`src/rtl/bomb_countdown.sv`:
```
// Bomb-defuse countdown core: ms tick accumulation, BCD MM:SS decrement,
// wrong-wire penalties, pause/defuse/clear handling and explosion at 00:00.
module bomb_countdown #(
  parameter int unsigned MS_PER_SEC  = 1000,
  parameter int unsigned PENALTY_SEC = 10
) (
  input  logic       clk,
  input  logic       rst,
  input  logic       ms_tick,
  input  logic       load,
  input  logic [3:0] preset_mt,
  input  logic [3:0] preset_mo,
  input  logic [3:0] preset_st,
  input  logic [3:0] preset_so,
  input  logic       start,
  input  logic       pause,
  input  logic       penalty,
  input  logic       defuse,
  input  logic       clr,
  output logic [3:0] min_tens,
  output logic [3:0] min_ones,
  output logic [3:0] sec_tens,
  output logic [3:0] sec_ones,
  output logic       running,
  output logic       exploded,
  output logic       defused,
  output logic       sec_pulse
);

  localparam int unsigned MS_W   = $clog2(MS_PER_SEC);
  localparam int unsigned PEND_W = 8;
  localparam logic [MS_W-1:0]   MS_LAST  = MS_W'(MS_PER_SEC - 1);
  localparam logic [PEND_W:0]   PEND_MAX = (PEND_W+1)'(255);
  localparam logic [PEND_W:0]   PEN_ADD  = (PEND_W+1)'(PENALTY_SEC);

  typedef enum logic [2:0] {
    S_IDLE,
    S_RUN,
    S_PAUSED,
    S_DEFUSED,
    S_EXPLODED
  } state_t;

  state_t              state_q, state_d;
  logic [15:0]         tm_q, tm_d;
  logic [MS_W-1:0]     ms_q, ms_d;
  logic [PEND_W-1:0]   pend_q, pend_d;
  logic [PEND_W:0]     pend_sum;
  logic                pulse_d;
  logic                tick_dec;
  logic                pend_dec;
  logic                add_pen;

  // One-second BCD decrement with borrow chain; holds at 00:00.
  function automatic logic [15:0] bcd_dec(input logic [15:0] t);
    logic [3:0] mt, mo, st, so;
    {mt, mo, st, so} = t;
    if (t != 16'h0000) begin
      if (so != 4'd0) so = so - 4'd1;
      else begin
        so = 4'd9;
        if (st != 4'd0) st = st - 4'd1;
        else begin
          st = 4'd5;
          if (mo != 4'd0) mo = mo - 4'd1;
          else begin
            mo = 4'd9;
            mt = mt - 4'd1;
          end
        end
      end
    end
    return {mt, mo, st, so};
  endfunction

  function automatic logic [15:0] clamp_preset(input logic [3:0] mt, input logic [3:0] mo,
                                               input logic [3:0] st, input logic [3:0] so);
    return {(mt > 4'd9) ? 4'd9 : mt,
            (mo > 4'd9) ? 4'd9 : mo,
            (st > 4'd5) ? 4'd5 : st,
            (so > 4'd9) ? 4'd9 : so};
  endfunction

  // Next-state, digit, ms-counter and pending-penalty logic.
  always_comb begin
    state_d  = state_q;
    tm_d     = tm_q;
    ms_d     = ms_q;
    pend_d   = pend_q;
    pulse_d  = 1'b0;
    tick_dec = 1'b0;
    pend_dec = 1'b0;
    add_pen  = 1'b0;
    pend_sum = '0;

    case (state_q)
      S_IDLE: begin
        if (load) begin
          tm_d = clamp_preset(preset_mt, preset_mo, preset_st, preset_so);
        end else if (start && (tm_q != 16'h0000)) begin
          state_d = S_RUN;
          ms_d    = '0;
        end
      end
      S_RUN: begin
        add_pen = penalty;
        if (defuse) begin
          state_d = S_DEFUSED;
        end else if (pause) begin
          state_d = S_PAUSED;
        end else begin
          if (ms_tick) begin
            if (ms_q == MS_LAST) begin
              ms_d     = '0;
              tick_dec = 1'b1;
            end else begin
              ms_d = ms_q + MS_W'(1);
            end
          end
          pend_dec = !tick_dec && (pend_q != '0);
        end
      end
      S_PAUSED: begin
        add_pen = penalty;
        if (defuse) state_d = S_DEFUSED;
        else if (start) state_d = S_RUN;
      end
      S_DEFUSED, S_EXPLODED: begin
        if (clr) begin
          state_d = S_IDLE;
          tm_d    = 16'h0000;
          ms_d    = '0;
        end
      end
      default: state_d = S_IDLE;
    endcase

    pend_sum = {1'b0, pend_q} + (add_pen ? PEN_ADD : '0) - (PEND_W+1)'(pend_dec);
    pend_d   = (pend_sum > PEND_MAX) ? '1 : pend_sum[PEND_W-1:0];

    if (tick_dec || pend_dec) begin
      tm_d    = bcd_dec(tm_q);
      pulse_d = tick_dec;
      if (tm_d == 16'h0000) begin
        state_d = S_EXPLODED;
        ms_d    = '0;
      end
    end

    // Pending seconds only survive while the game is live.
    if ((state_d != S_RUN) && (state_d != S_PAUSED)) pend_d = '0;
  end

  always_ff @(posedge clk or negedge rst) begin
    if (!rst) begin
      state_q   <= S_IDLE;
      tm_q      <= 16'h0000;
      ms_q      <= '0;
      pend_q    <= '0;
      running   <= 1'b0;
      exploded  <= 1'b0;
      defused   <= 1'b0;
      sec_pulse <= 1'b0;
    end else begin
      state_q   <= state_d;
      tm_q      <= tm_d;
      ms_q      <= ms_d;
      pend_q    <= pend_d;
      running   <= (state_d == S_RUN);
      exploded  <= (state_d == S_EXPLODED);
      defused   <= (state_d == S_DEFUSED);
      sec_pulse <= pulse_d;
    end
  end

  assign min_tens = tm_q[15:12];
  assign min_ones = tm_q[11:8];
  assign sec_tens = tm_q[7:4];
  assign sec_ones = tm_q[3:0];

endmodule

```
`config.mk`:
```
export PLATFORM = asap7
export DESIGN_NAME = bomb_countdown
export DESIGN_NICKNAME = d
export VERILOG_FILES = /design/src/rtl/bomb_countdown.sv
export SDC_FILE = /design/constraint.sdc
export NUM_CORES = 1
export LEC_CHECK = 0
export BUFFER_PORTS_ARGS = -buffer_cell BUFx2_ASAP7_75t_R
export CORE_AREA = 1 1 13.9 14.1
export CORNER = TC
export DETAILED_ROUTE_END_ITERATION = 10
export DIE_AREA = 0 0 14.9 15.1
export GPL_ROUTABILITY_DRIVEN = 0
export SYNTH_ARGS = -nofsm -noshare
export SYNTH_HDL_FRONTEND = slang
export SYNTH_SLANG_ARGS = --single-unit
```
`constraint.sdc`:
```
# times in ps, capacitances in fF
create_clock -name clk -period 500 [get_ports clk]
set_input_delay 75 -clock clk [delete_from_list [all_inputs] [get_ports clk]]
set_output_delay 75 -clock clk [all_outputs]
set_load 0.5 [all_outputs]
```
Word-level counts from Yosys, hierarchy flattened
Cells that the tools add are included.
{ "word_totals": {"regBits": 41, "elab_cells": 109, "output_inout_bits": 20} }
{ "op_classes": {"n_addsub": 7, "n_eq_ne": 12, "reduce_logical": 16, "muxes": 61, "magnitude_cmp": 5} }
{ "op_table": {"columns": ["operator", "n"], "rows": [
  ["$mux W10", 9],
  ["$mux W4", 22],
  ["$mux W16", 3],
  ["$pmux W16 S2", 1],
  ["$pmux W10 S3", 1],
  ["$mux W3", 9],
  ["$logic_not A16 Y1", 1],
  ["$mux W8", 2],
  ["$reduce_bool A16 Y1", 1],
  ["$sub A4 B1 Y4 const B", 4],
  ["$mux W1", 13],
  ["$gt A4 B4 Y1 const B", 3],
  ["$pmux W3 S4", 1],
  ["$reduce_bool A4 Y1", 3],
  ["$add A10 B1 Y10 const B", 1],
  ["$eq A10 B10 Y1 const B", 1],
  ["$add A8 B4 Y9", 1],
  ["$eq A3 B2 Y1 const B", 3],
  ["$gt A9 B8 Y1 const B", 1],
  ["$sub A9 B1 Y9", 1],
  ["$reduce_bool A8 Y1", 1],
  ["$eq A3 B1 Y1 const B", 2],
  ["$eq A3 B3 Y1 const B", 2],
  ["$ne A3 B3 Y1 const B", 2],
  ["10 further kinds", 13]
]} }

Depth between registers and ports, before layout
Gate-level depths: netlist of the first run.
{ "logic_depth": {"word_depth": 19, "ltp_mapped": 13} }

Worst setup path before layout of the first run
OpenSTA, ideal clock, no wires.
{ "synth_path": {"kind": "input -> register", "from": "input port defuse", "to": "register pend_q[7]", "stages": 11, "path_slack_ps": 93.0, "setup_ps": 8.4, "arrival_time_ps": 398.5, "path_buffers": 1, "cell_sequence": "NOR2x1 -> AND5x1 -> OA211x2 -> BUFx2 -> NOR2x1 -> FAx1 -> AND5x1 -> AND3x1 -> AO21x1 -> XNOR2x2 -> OA21x2"} }
{ "synth_between": {"elab_chain_cells": 7, "word_cells_on_any_way": 17, "classes_between": "add/sub (1); order compare (1); eq/ne (2); mux (11); reduce/logical (2)"} }
{ "synth_lines": {"columns": ["item", "line_no", "source"], "rows": [
  ["from (decl)", "18", "input logic defuse,"],
  ["branches (longest 6 deep; another with $sub A9 B1 Y9)", null, null],
  ["$mux W8 *", "151", "if ((state_d != S_RUN) && (state_d != S_PAUSED)) pend_d = '0;"],
  ["named net pend_d[7]", "47", "logic [PEND_W-1:0] pend_q, pend_d;"],
  ["to (signal assigned)", "168", "pend_q <= pend_d;"],
  ["to (decl)", "47", null]
]} }
Mark *: on every way through the listed nets, which the timed path passes.
A chain may end at the register's enable or synchronous reset.

Final worst setup path of the first run
{ "layout_path": {"from": "register state_q[0]", "to": "register pend_q[7]"} }
{ "layout_between": {"elab_chain_cells": 9, "word_cells_on_any_way": 30, "classes_between": "add/sub (2); order compare (1); eq/ne (6); mux (16); reduce/logical (5)"} }
{ "layout_lines": {"columns": ["item", "line_no", "source"], "rows": [
  ["from (decl)", "44", "state_t state_q, state_d;"],
  ["from (signal assigned)", "165", "state_q <= state_d;"],
  ["$eq A3 B2 Y1 / $eq A3 B1 Y1 (equally long branches)", "96", "case (state_q)"],
  ["$reduce_or A2 Y1 (no line)", null, null],
  ["$mux W1", "96", null],
  ["$mux W4", "138", "pend_sum = {1'b0, pend_q} + (add_pen ? PEN_ADD : '0) - (PEND_W+1)'(pend_dec);"],
  ["$add A8 B4 Y9", "138", null],
  ["$sub A9 B1 Y9", "138", null],
  ["$gt A9 B8 Y1", "139", "pend_d = (pend_sum > PEND_MAX) ? '1 : pend_sum[PEND_W-1:0];"],
  ["$mux W8", "139", null],
  ["$mux W8 *", "151", null],
  ["named net pend_d[7]", "47", null]
]} }
The timed path passes the listed nets; every way through them passes the cells marked *.

==> results_dict.tcl, run 1 <==
set metrics [dict create \
    status "finished clean" \
    drv_cap 0 \
    die_area_um2 225 \
    hold_ws_ps 40.2 \
    rsz0062_at_grt "false" \
    crit_end "pend_q[7]" \
    power.internal_uw 383 \
    reg2regPathDepth 10 \
    cts_num_sinks 40 \
    synth_seq_cells 40 \
    fin_crit_sh_pct 85.5 \
    fin_area_um2 55.7 \
    floorplan.rows 48 \
    drt-total-wl_um 1070 \
    seqPwrFrac_pct 23.1 \
    rrSetupSlack_ps 72 \
    cts_buffers 5 \
    fp.coreArea_um2 167 \
    final_nets 496 \
    ant_nets 0 \
    drt-pass1-iter-count 4 \
    leakage_nw 38.3 \
    relSlewSlack_pct 40.9 \
    route.detailed.drc 0 \
    cts.clk_slew.worst_paths_ps 26 \
    ctsLongestPathBuffers 2 \
    cts-resized-gates 0 \
    p_comb_share_pct 68.0 \
    htree_levels 2 \
    power_uw 690 \
    postSynthCellCount 394 \
    cp-start-kind "flop" \
    p_per_area_mw_per_mm2 12400 \
    grt_max_degree 41 \
    grt_pass1_vias 3605 \
    setup_viol 0 \
    hold_viol 0 \
    reg2reg_from "state_q[0]" \
    grt_overflow_total 0 \
    syn_avg_cell_area_um2 0.123 \
    crit_type "reg -> reg" \
    required_ps 556 \
    critPathCaptureType "flop" \
    utilization_pct 33.5 \
    async_reset_ff_share_pct 100 \
    crit_fanout 8 \
    m3_length_um 497 \
    cts_hold_buf 0 \
    period_needed_ps 428 \
    holdCritPathClass "in -> reg" \
    fp.dieW_um 14.9 \
    fill_cells 792 \
    num_antenna_cells 0 \
    min_from "preset_mt[3]" \
    skew_ps 3.97 \
    viasPerCell 6.89 \
    hpwl_um 809 \
    vdd.ir_drop.worst_mv 2.52 \
    drive_above_1_share_pct 33.1 \
    yosys_most_used_dff "DFFASRHQNx1" \
    cts_setup_buffers 0 \
    drtIter0Drc 89 \
    p_switching_uw 307 \
    clk_latency_ps 59 \
    fin_tns_setup_ps 0 \
    clock_power_share_pct 9.0 \
    track_usage_pct 5.89 \
    dr_wl_m4_um 109 \
    clockRootBuffer "BUFx4" \
    swShare_pct 44.5 \
    drv_slew 0 \
    synth_cell_types 39 \
    wl_m2_um 446 \
    synth.yosys.seq_area_share_pct 31.2 \
    die_h_um 15.1 \
    worstReg2RegEnd "pend_q[7]" \
    numPortBuffers 44 \
    grt_pass1_wl_um 1740 \
    crit_arrival_ps 484 \
    crit_start "state_q[0]" \
    yosysWarnings 1 \
    tritoncts "built" \
    start_util_pct 29.1 \
    worst_pin_slew_ps 189 \
    wl_per_cell_um 1.89 \
    dpl_cell_area_um2 54.9 \
    area_delta_synth_final_pct 14.8 \
    pin_count 45 \
    dr_total_vias 3904 \
    max_freq_ghz 2.34 \
    synth_area_um2 48.6 \
]
## critical path: stages, from the launching register on
cell and delay [ps]:
DFFASRHQNx1 94, INVx2 32, AND5x1 44, OA211x2 40, NOR2x1 21, FAx1 37, AND5x1 52, AND3x1 27
AO21x1 18, XNOR2x2 35, OA21x2 23
## layout make-up
type	count	area (um^2)	area share, %
Multi-Input combinational cell	278	29.0	52.0
Sequential cell	40	15.2	27.2
Clock inverter	2	0.175	0.314
Timing Repair Buffer	50	3.73	6.70
Clock buffer	6	0.685	1.23
Inverter	55	2.46	4.42
Tie cell	40	1.75	3.14
Tap cell	96	2.80	5.02
## power by group through the flow
stage / clock (mW) / combinational [mW] / sequential (mW)
3_3_place_gp: 0 / 0.465 / 0.161
2_1_floorplan: 0 / 0.427 / 0.147
3_5_place_dp: 0 / 0.467 / 0.162
4_1_cts: 0.0635 / 0.470 / 0.159
5_1_grt: 0.0663 / 0.493 / 0.162
6_report: 0.0619 / 0.469 / 0.159
## layout by cell type, fill, tap and decap left out, types with 6 or more instances in the layout
| master | n |
|---|---|
| AO32x1 | 9 |
| OR2x2 | 15 |
| XNOR2x2 | 8 |
| BUFx3 | 6 |
| INVx1 | 52 |
| AO21x1 | 36 |
| OA21x2 | 37 |
| AND2x2 | 19 |
| DFFASRHQNx1 | 40 |
| AND4x1 | 12 |
| NOR2x1 | 15 |
| OR4x1 | 11 |
| BUFx2 | 44 |
| AND3x1 | 12 |
| NAND2x1 | 24 |
| OR3x1 | 17 |
| TIEHIx1 | 40 |
| OAI21x1 | 6 |
| AOI21x1 | 17 |
## through the flow
| stage | cells | setup WS, ps |
|---|---|---|
| 3_5_place_dp | 559 | 68.7 |
| 6_report | 567 | 72.5 |
| 2_1_floorplan | 433 | 93.0 |
| 4_1_cts | 567 | 75.1 |
| 5_1_grt | 567 | 59.3 |
| 3_3_place_gp | 559 | 70.5 |
## kinds of logic after synthesis
| kind of cell | share of synthesized area (%) |
|---|---|
| adders and majority gates | 0.420 |
| DFF | 31.2 |
| other | 0.0901 |
| and+or+nand+nor | 27.4 |
| AOI/OAI and AO/OA | 28.2 |
| buffers and inverters | 9.01 |
| xor gates and xnor gates | 3.63 |
## Yosys cell counts, drive strengths merged (4+ instances only)
| master | instances | area share (%) |
|---|---|---|
| BUF | 20 | 3.9 |
| OAI21 | 6 | 1.4 |
| OA21 | 37 | 7.8 |
| OR5 | 5 | 1.2 |
| OR4 | 11 | 2.3 |
| AO221 | 4 | 1.2 |
| AND2 | 19 | 3.4 |
| AND5 | 5 | 1.2 |
| AND3 | 12 | 2.2 |
| AND4 | 14 | 3.0 |
| XNOR2 | 8 | 2.6 |
| OR2 | 15 | 2.7 |
| NOR2 | 15 | 2.7 |
| OR3 | 17 | 3.1 |
| OA211 | 5 | 1.2 |
| DFFASRHQN | 40 | 31 |
| AO21 | 37 | 6.7 |
| NAND2 | 24 | 4.3 |
| AOI21 | 17 | 4.1 |
| INV | 55 | 5.1 |
| AO32 | 9 | 2.2 |
## registers in the layout (all words and copies together), names as in the netlist
| register | cells |
|---|---|
| running | 1 |
| ms_q | 10 |
| sec_pulse | 1 |
| exploded | 1 |
| state_q | 2 |
| tm_q | 16 |
| pend_q | 8 |
| defused | 1 |
## how the worst min path moves through the flow
stage | slack, ps | to | cells after the start
floorplan | 54 | defused | 0
global placement | 63 | tm_q[7] | 1
detailed placement | 63 | tm_q[7] | 1
CTS | 38 | tm_q[15] | 2
global route | 36 | tm_q[15] | 2
finish | 40 | tm_q[15] | 2
## per-layer routing
metal / GRT usage [%] / vias up / part of all wire (%)
M3: 11.0 / 212 / 46
M7: 0 / - / 0
M2: 14.0 / 2179 / 42
M1: - / 1496 / -
M6: 0 / 0 / 0
M4: 2.30 / 17 / 10
M5: 1.51 / 0 / 1.9
No activity file was read; power rests on OpenSTA's default activity.
==> run 2, diff against run 1 <==
Settings changed: ABC_AREA from default to 1, CORE_AREA 1 1 13.9 14.1 to 1 1 14.1 14.3, DIE_AREA 0 0 14.9 15.1 to 0 0 15.1 15.3.
Clock period 500 ps to 480 ps, I/O delays scaled along.
==> results_dict.tcl, run 2 <==
set metrics [dict create \
    status "finished clean" \
    clk_latency_ps 57 \
    worst_pin_slew_ps 183 \
    fin_crit_sh_pct 88.6 \
    grt_pass1_wl_um 1660 \
    die_h_um 15.3 \
    largest-register "tm_q" \
    yosysTopAreaCell "DFFASRHQNx1" \
    multi_input_area_um2 30.2 \
    period_needed_ps 425 \
    relSlewSlack_pct 42.7 \
    drt-pass1-iter-count 3 \
    p_comb_share_pct 71.7 \
    place_ws_ps 63.9 \
    wl_per_cell_um 1.70 \
    fin_ws_ps 54.7 \
    max_freq_ghz 2.35 \
    crit_type "reg -> reg" \
    fin_tns_setup_ps 0 \
    crit_fanout 17 \
    yosysWarnings 1 \
    num_antenna_cells 0 \
    dpl_cell_area_um2 57.2 \
    cts_num_sinks 40 \
    drtIter0Drc 43 \
    viasPerCell 6.14 \
    max_stage_delay_ps 95 \
    ctsLongestPathBuffers 2 \
    synth_seq_cells 40 \
    drt-total-wl_um 1020 \
    power_uw 800 \
    wl_m2_um 435 \
    tritoncts "built" \
    netlist_top_cells_area "DFFASRHQNx1 (30%), NOR2x1 (8.5%), INVx1 (6.6%)" \
    crit_chain "NAND3x2, NOR2x1, AND2x2, INVx3, OAI21x1, NOR2x2, AO21x1, INVx3, OA21x2, AO21x1" \
    crit_arrival_ps 478 \
    clock_power_share_pct 7.8 \
    track_usage_pct 5.52 \
    skew_ps 3.43 \
    grt_pass1_vias 3501 \
    critical-path-slowest-cell "DFFASRHQNx1" \
    holdCritPathClass "in -> async" \
    p_switching_uw 408 \
    regArea_um2 15.2 \
    route.detailed.drc 0 \
    drive_above_1_share_pct 25.9 \
    synth_most_common_cell "INVx1" \
    cts.clk_slew.worst_paths_ps 25 \
    drv_slew 0 \
    utilization_pct 34.2 \
    hpwl_um 814 \
    fp.coreArea_um2 169 \
    crit_start "exploded" \
    synth.top_cells.by_count "INVx1 (76), NOR2x1 (49), DFFASRHQNx1 (40), NAND2x1 (33)" \
    syn_avg_cell_area_um2 0.120 \
    power.internal_uw 391 \
    synth_area_um2 50.3 \
    dp_cells 590 \
    rsz0062_at_grt "false" \
    cp-start-kind "flop" \
    grt_max_degree 41 \
    yosys_most_used_dff "DFFASRHQNx1" \
    layout_commonest_cell "INVx1" \
    synth_top_area_share_pct 30.2 \
    hold_ws_ps 43.7 \
    dr_wl_m4_um 78 \
    fp.dieW_um 15.1 \
    top_regs "tm_q: 16 flops, ms_q: 10 flops, pend_q: 8 flops" \
    largest_reg_flops 16 \
    fill_cells 837 \
    clockRootBuffer "BUFx4" \
    hold_viol 0 \
    m3_length_um 485 \
    numPortBuffers 44 \
    start_util_pct 29.7 \
    cts_setup_buffers 0 \
    area_delta_synth_final_pct 15.3 \
    final_nets 527 \
    async_reset_ff_share_pct 100 \
    cts-resized-gates 0 \
    floorplan.rows 48 \
    leakage_nw 38.2 \
    synth_cell_types 36 \
    critPathCaptureType "flop" \
    synth.yosys.seq_area_share_pct 30.2 \
    swShare_pct 51.0 \
    reg2reg_from "exploded" \
    seqPwrFrac_pct 20.5 \
    postSynthCellCount 420 \
    pin_count 45 \
    fin_area_um2 58.0 \
    cts_hold_buf 0 \
    grt_overflow_total 0 \
    htree_levels 2 \
    vdd.ir_drop.worst_mv 2.54 \
    dr_total_vias 3664 \
    setup_viol 0 \
    drv_cap 0 \
    ant_nets 0 \
    required_ps 532 \
    die_area_um2 231 \
    cts_buffers 5 \
    layout_common_cells "INVx1 (76), NOR2x1 (49), BUFx2 (44)" \
    stdcell_count 597 \
    p_per_area_mw_per_mm2 13800 \
]
==> run 2: final cells by class <==
type	count	area share, %
tie	40	3.02
clock inverter	1	0.151
inverter	83	6.59
multi-input combinational	285	52.2
clock buffer	6	1.23
tap	96	4.83
sequential	40	26.2
timing repair buffer	46	5.84
==> run 2: per-layer routing <==
metal  share of wire [%]  GRT usage (%)  up-vias
M4                   7.7           1.81       18
M1                     -              -     1473
M7                     0              0        -
M2                    43           13.0     2013
M3                    48           11.0      160
M6                     0              0        0
M5                   1.5           1.01        0
==> run 2: worst paths after layout <==
| check | end | slack, ps | depth (start not counted) |
|---|---|---|---|
| worst max-delay path | tm_q[15] | 55 | 10 |
| worst min-delay path | tm_q[5] | 44 | 1 |
| worst max register to register | tm_q[15] | 55 | 10 |
| worst min register to register | ms_q[4] | 71 | 2 |
| max in group asynchronous | pend_q[1] | 397 | 1 |
| min in group clk | exploded | 45 | 3 |
==> run 2: cell families (layout without fill, tap and decap cells) <==
logic type / count (synthesis) / after routing / share of synthesized area [%]
xor+xnor: 13 / 13 / 4.15
flops: 40 / 40 / 30.2
buf+inv: 94 / 136 / 9.63
fa+ha+maj: 1 / 1 / 0.406
compound gates: 109 / 109 / 23.8
simple gates: 162 / 162 / 31.8
other cells: 1 / 40 / 0.0870
==> run 2: power by group through the flow <==
| stage | registers [mW] | clock network, mW | logic [mW] |
|---|---|---|---|
| after floorplan | 0.151 | 0 | 0.527 |
| after CTS | 0.164 | 0.0642 | 0.577 |
| after global placement | 0.166 | 0 | 0.570 |
| after global routing | 0.166 | 0.0671 | 0.606 |
| after detailed placement | 0.166 | 0 | 0.574 |
| final | 0.164 | 0.0626 | 0.574 |
==> run 2: worst max-delay path, delay by kind of cell (launching register included) <==
kind                   cells  cell delay [ps]
and+or+nand+nor            4              144
AOI/OAI and AO/OA          4              125
buffers and inverters      2               48
DFF                        1               95
==> run 3, diff against run 2 <==
Settings changed: CELL_PAD_IN_SITES_DETAIL_PLACEMENT from default to 2, CELL_PAD_IN_SITES_GLOBAL_PLACEMENT from default to 2, PLACE_DENSITY_LB_ADDON from default to 0.1.
==> results_dict.tcl, run 3 (same netlist as run 2, synthesis figures left out) <==
set metrics [dict create \
    status "finished clean" \
    cts_buffers 5 \
    fill_cells 1037 \
    power.internal_uw 395 \
    p_switching_uw 415 \
    layout_commonest_cell "INVx1" \
    layout_common_cells "INVx1 (76), NOR2x1 (49), BUFx2 (46)" \
    die_h_um 15.3 \
    fin_area_um2 58.1 \
    dpl_cell_area_um2 57.2 \
    dr_total_vias 3711 \
    start_util_pct 29.7 \
    hold_ws_ps 45.0 \
    power_uw 809 \
    die_area_um2 231 \
    crit_type "reg -> reg" \
    hpwl_um 983 \
    numPortBuffers 44 \
    setup_viol 0 \
    crit_fanout 6 \
    critPathCaptureType "flop" \
    skew_ps 3.62 \
    largest_reg_flops 16 \
    fin_crit_sh_pct 84.7 \
    drive_above_1_share_pct 26.2 \
    ctsLongestPathBuffers 2 \
    area_delta_synth_final_pct 15.5 \
    fp.coreArea_um2 169 \
    grt_max_degree 41 \
    drt-total-wl_um 1210 \
    drtIter0Drc 52 \
    final_nets 528 \
    fin_tns_setup_ps 0 \
    required_ps 520 \
    drv_slew 0 \
    hold_viol 0 \
    wl_per_cell_um 2.02 \
    cts_num_sinks 40 \
    clock_power_share_pct 7.8 \
    num_antenna_cells 0 \
    drt-pass1-iter-count 4 \
    cts_setup_buffers 0 \
    viasPerCell 6.20 \
    largest-register "tm_q" \
    holdCritPathClass "in -> reg" \
    cts-resized-gates 0 \
    seqPwrFrac_pct 20.4 \
    worst_pin_slew_ps 191 \
    drv_cap 0 \
    leakage_nw 38.3 \
    crit_arrival_ps 447 \
    fp.dieW_um 15.1 \
    clockRootBuffer "BUFx4" \
    p_per_area_mw_per_mm2 13900 \
    top_regs "tm_q: 16 flops, ms_q: 10 flops, pend_q: 8 flops" \
    ant_nets 0 \
    rsz0062_at_grt "false" \
    htree_levels 2 \
    vdd.ir_drop.worst_mv 2.13 \
    period_needed_ps 407 \
    pin_count 45 \
    grt_overflow_total 0 \
    p_comb_share_pct 71.8 \
    max_freq_ghz 2.46 \
    clk_latency_ps 58 \
    utilization_pct 34.3 \
    swShare_pct 51.2 \
    cts_hold_buf 0 \
    grt_pass1_vias 3833 \
    grt_pass1_wl_um 1950 \
    route.detailed.drc 0 \
    floorplan.rows 48 \
    relSlewSlack_pct 40.3 \
    track_usage_pct 6.71 \
    cp-start-kind "flop" \
    cts.clk_slew.worst_paths_ps 24 \
    tritoncts "built" \
]
[run 3: path summary, 6_finish.rpt]
path	from	end	slack, ps	depth (start not counted)
min in group asynchronous	rst	running	49	1
hold / removal	clr	exploded	45	3
hold reg to reg	ms_q[4]	ms_q[4]	71	2
setup reg to reg	state_q[1]	pend_q[5]	73	11
max in group asynchronous	rst	ms_q[9]	396	1
setup / recovery	state_q[1]	pend_q[5]	73	11
[run 3: layer usage]
metal  GRT usage [%]  vias up  routed length, um
M1                 -     1476                  -
M2              14.3     2123                508
M3              14.6       88                625
M4              1.83       24                 42
M5              1.59        0                 30
M6                 0        0                  0
M7                 0        -                  0
[run 3: power by group through the flow]
stage	clock [mW]	combinational (mW)	sequential [mW]
finish	0.0632	0.581	0.165
global route	0.0690	0.619	0.168
CTS	0.0656	0.590	0.166
detailed placement	0	0.588	0.168
global placement	0	0.584	0.168
floorplan	0	0.527	0.151
[run 3: area by class of cell]
| class | count | area, um^2 | share of cell area, % |
|---|---|---|---|
| inverters | 83 | 3.82 | 6.58 |
| repair buffers | 47 | 3.47 | 5.98 |
| well taps | 96 | 2.80 | 4.82 |
| clock buffers | 8 | 0.831 | 1.43 |
| flip-flops and latches | 40 | 15.2 | 26.1 |
| tie cells | 40 | 1.75 | 3.01 |
| multi-input cells | 285 | 30.2 | 52.1 |
[run 3: worst max-delay path, stage by stage (launching register included)]
cell	delay (ps)
DFFASRHQNx1	90
INVx1	36
NAND3x1	34
AOI21x1	29
XOR2x2	46
AOI21x1	19
FAx1	38
INVx1	25
AOI21x1	20
AND2x2	25
NOR3x1	14
NOR2x1	13
[run 3: metrics by stage]
stage | cells | worst slack, ps
after floorplan | 459 | 111
after global placement | 591 | 72.3
after detailed placement | 591 | 68.5
after CTS | 599 | 69.9
after global routing | 599 | 50.0
final | 599 | 73.2
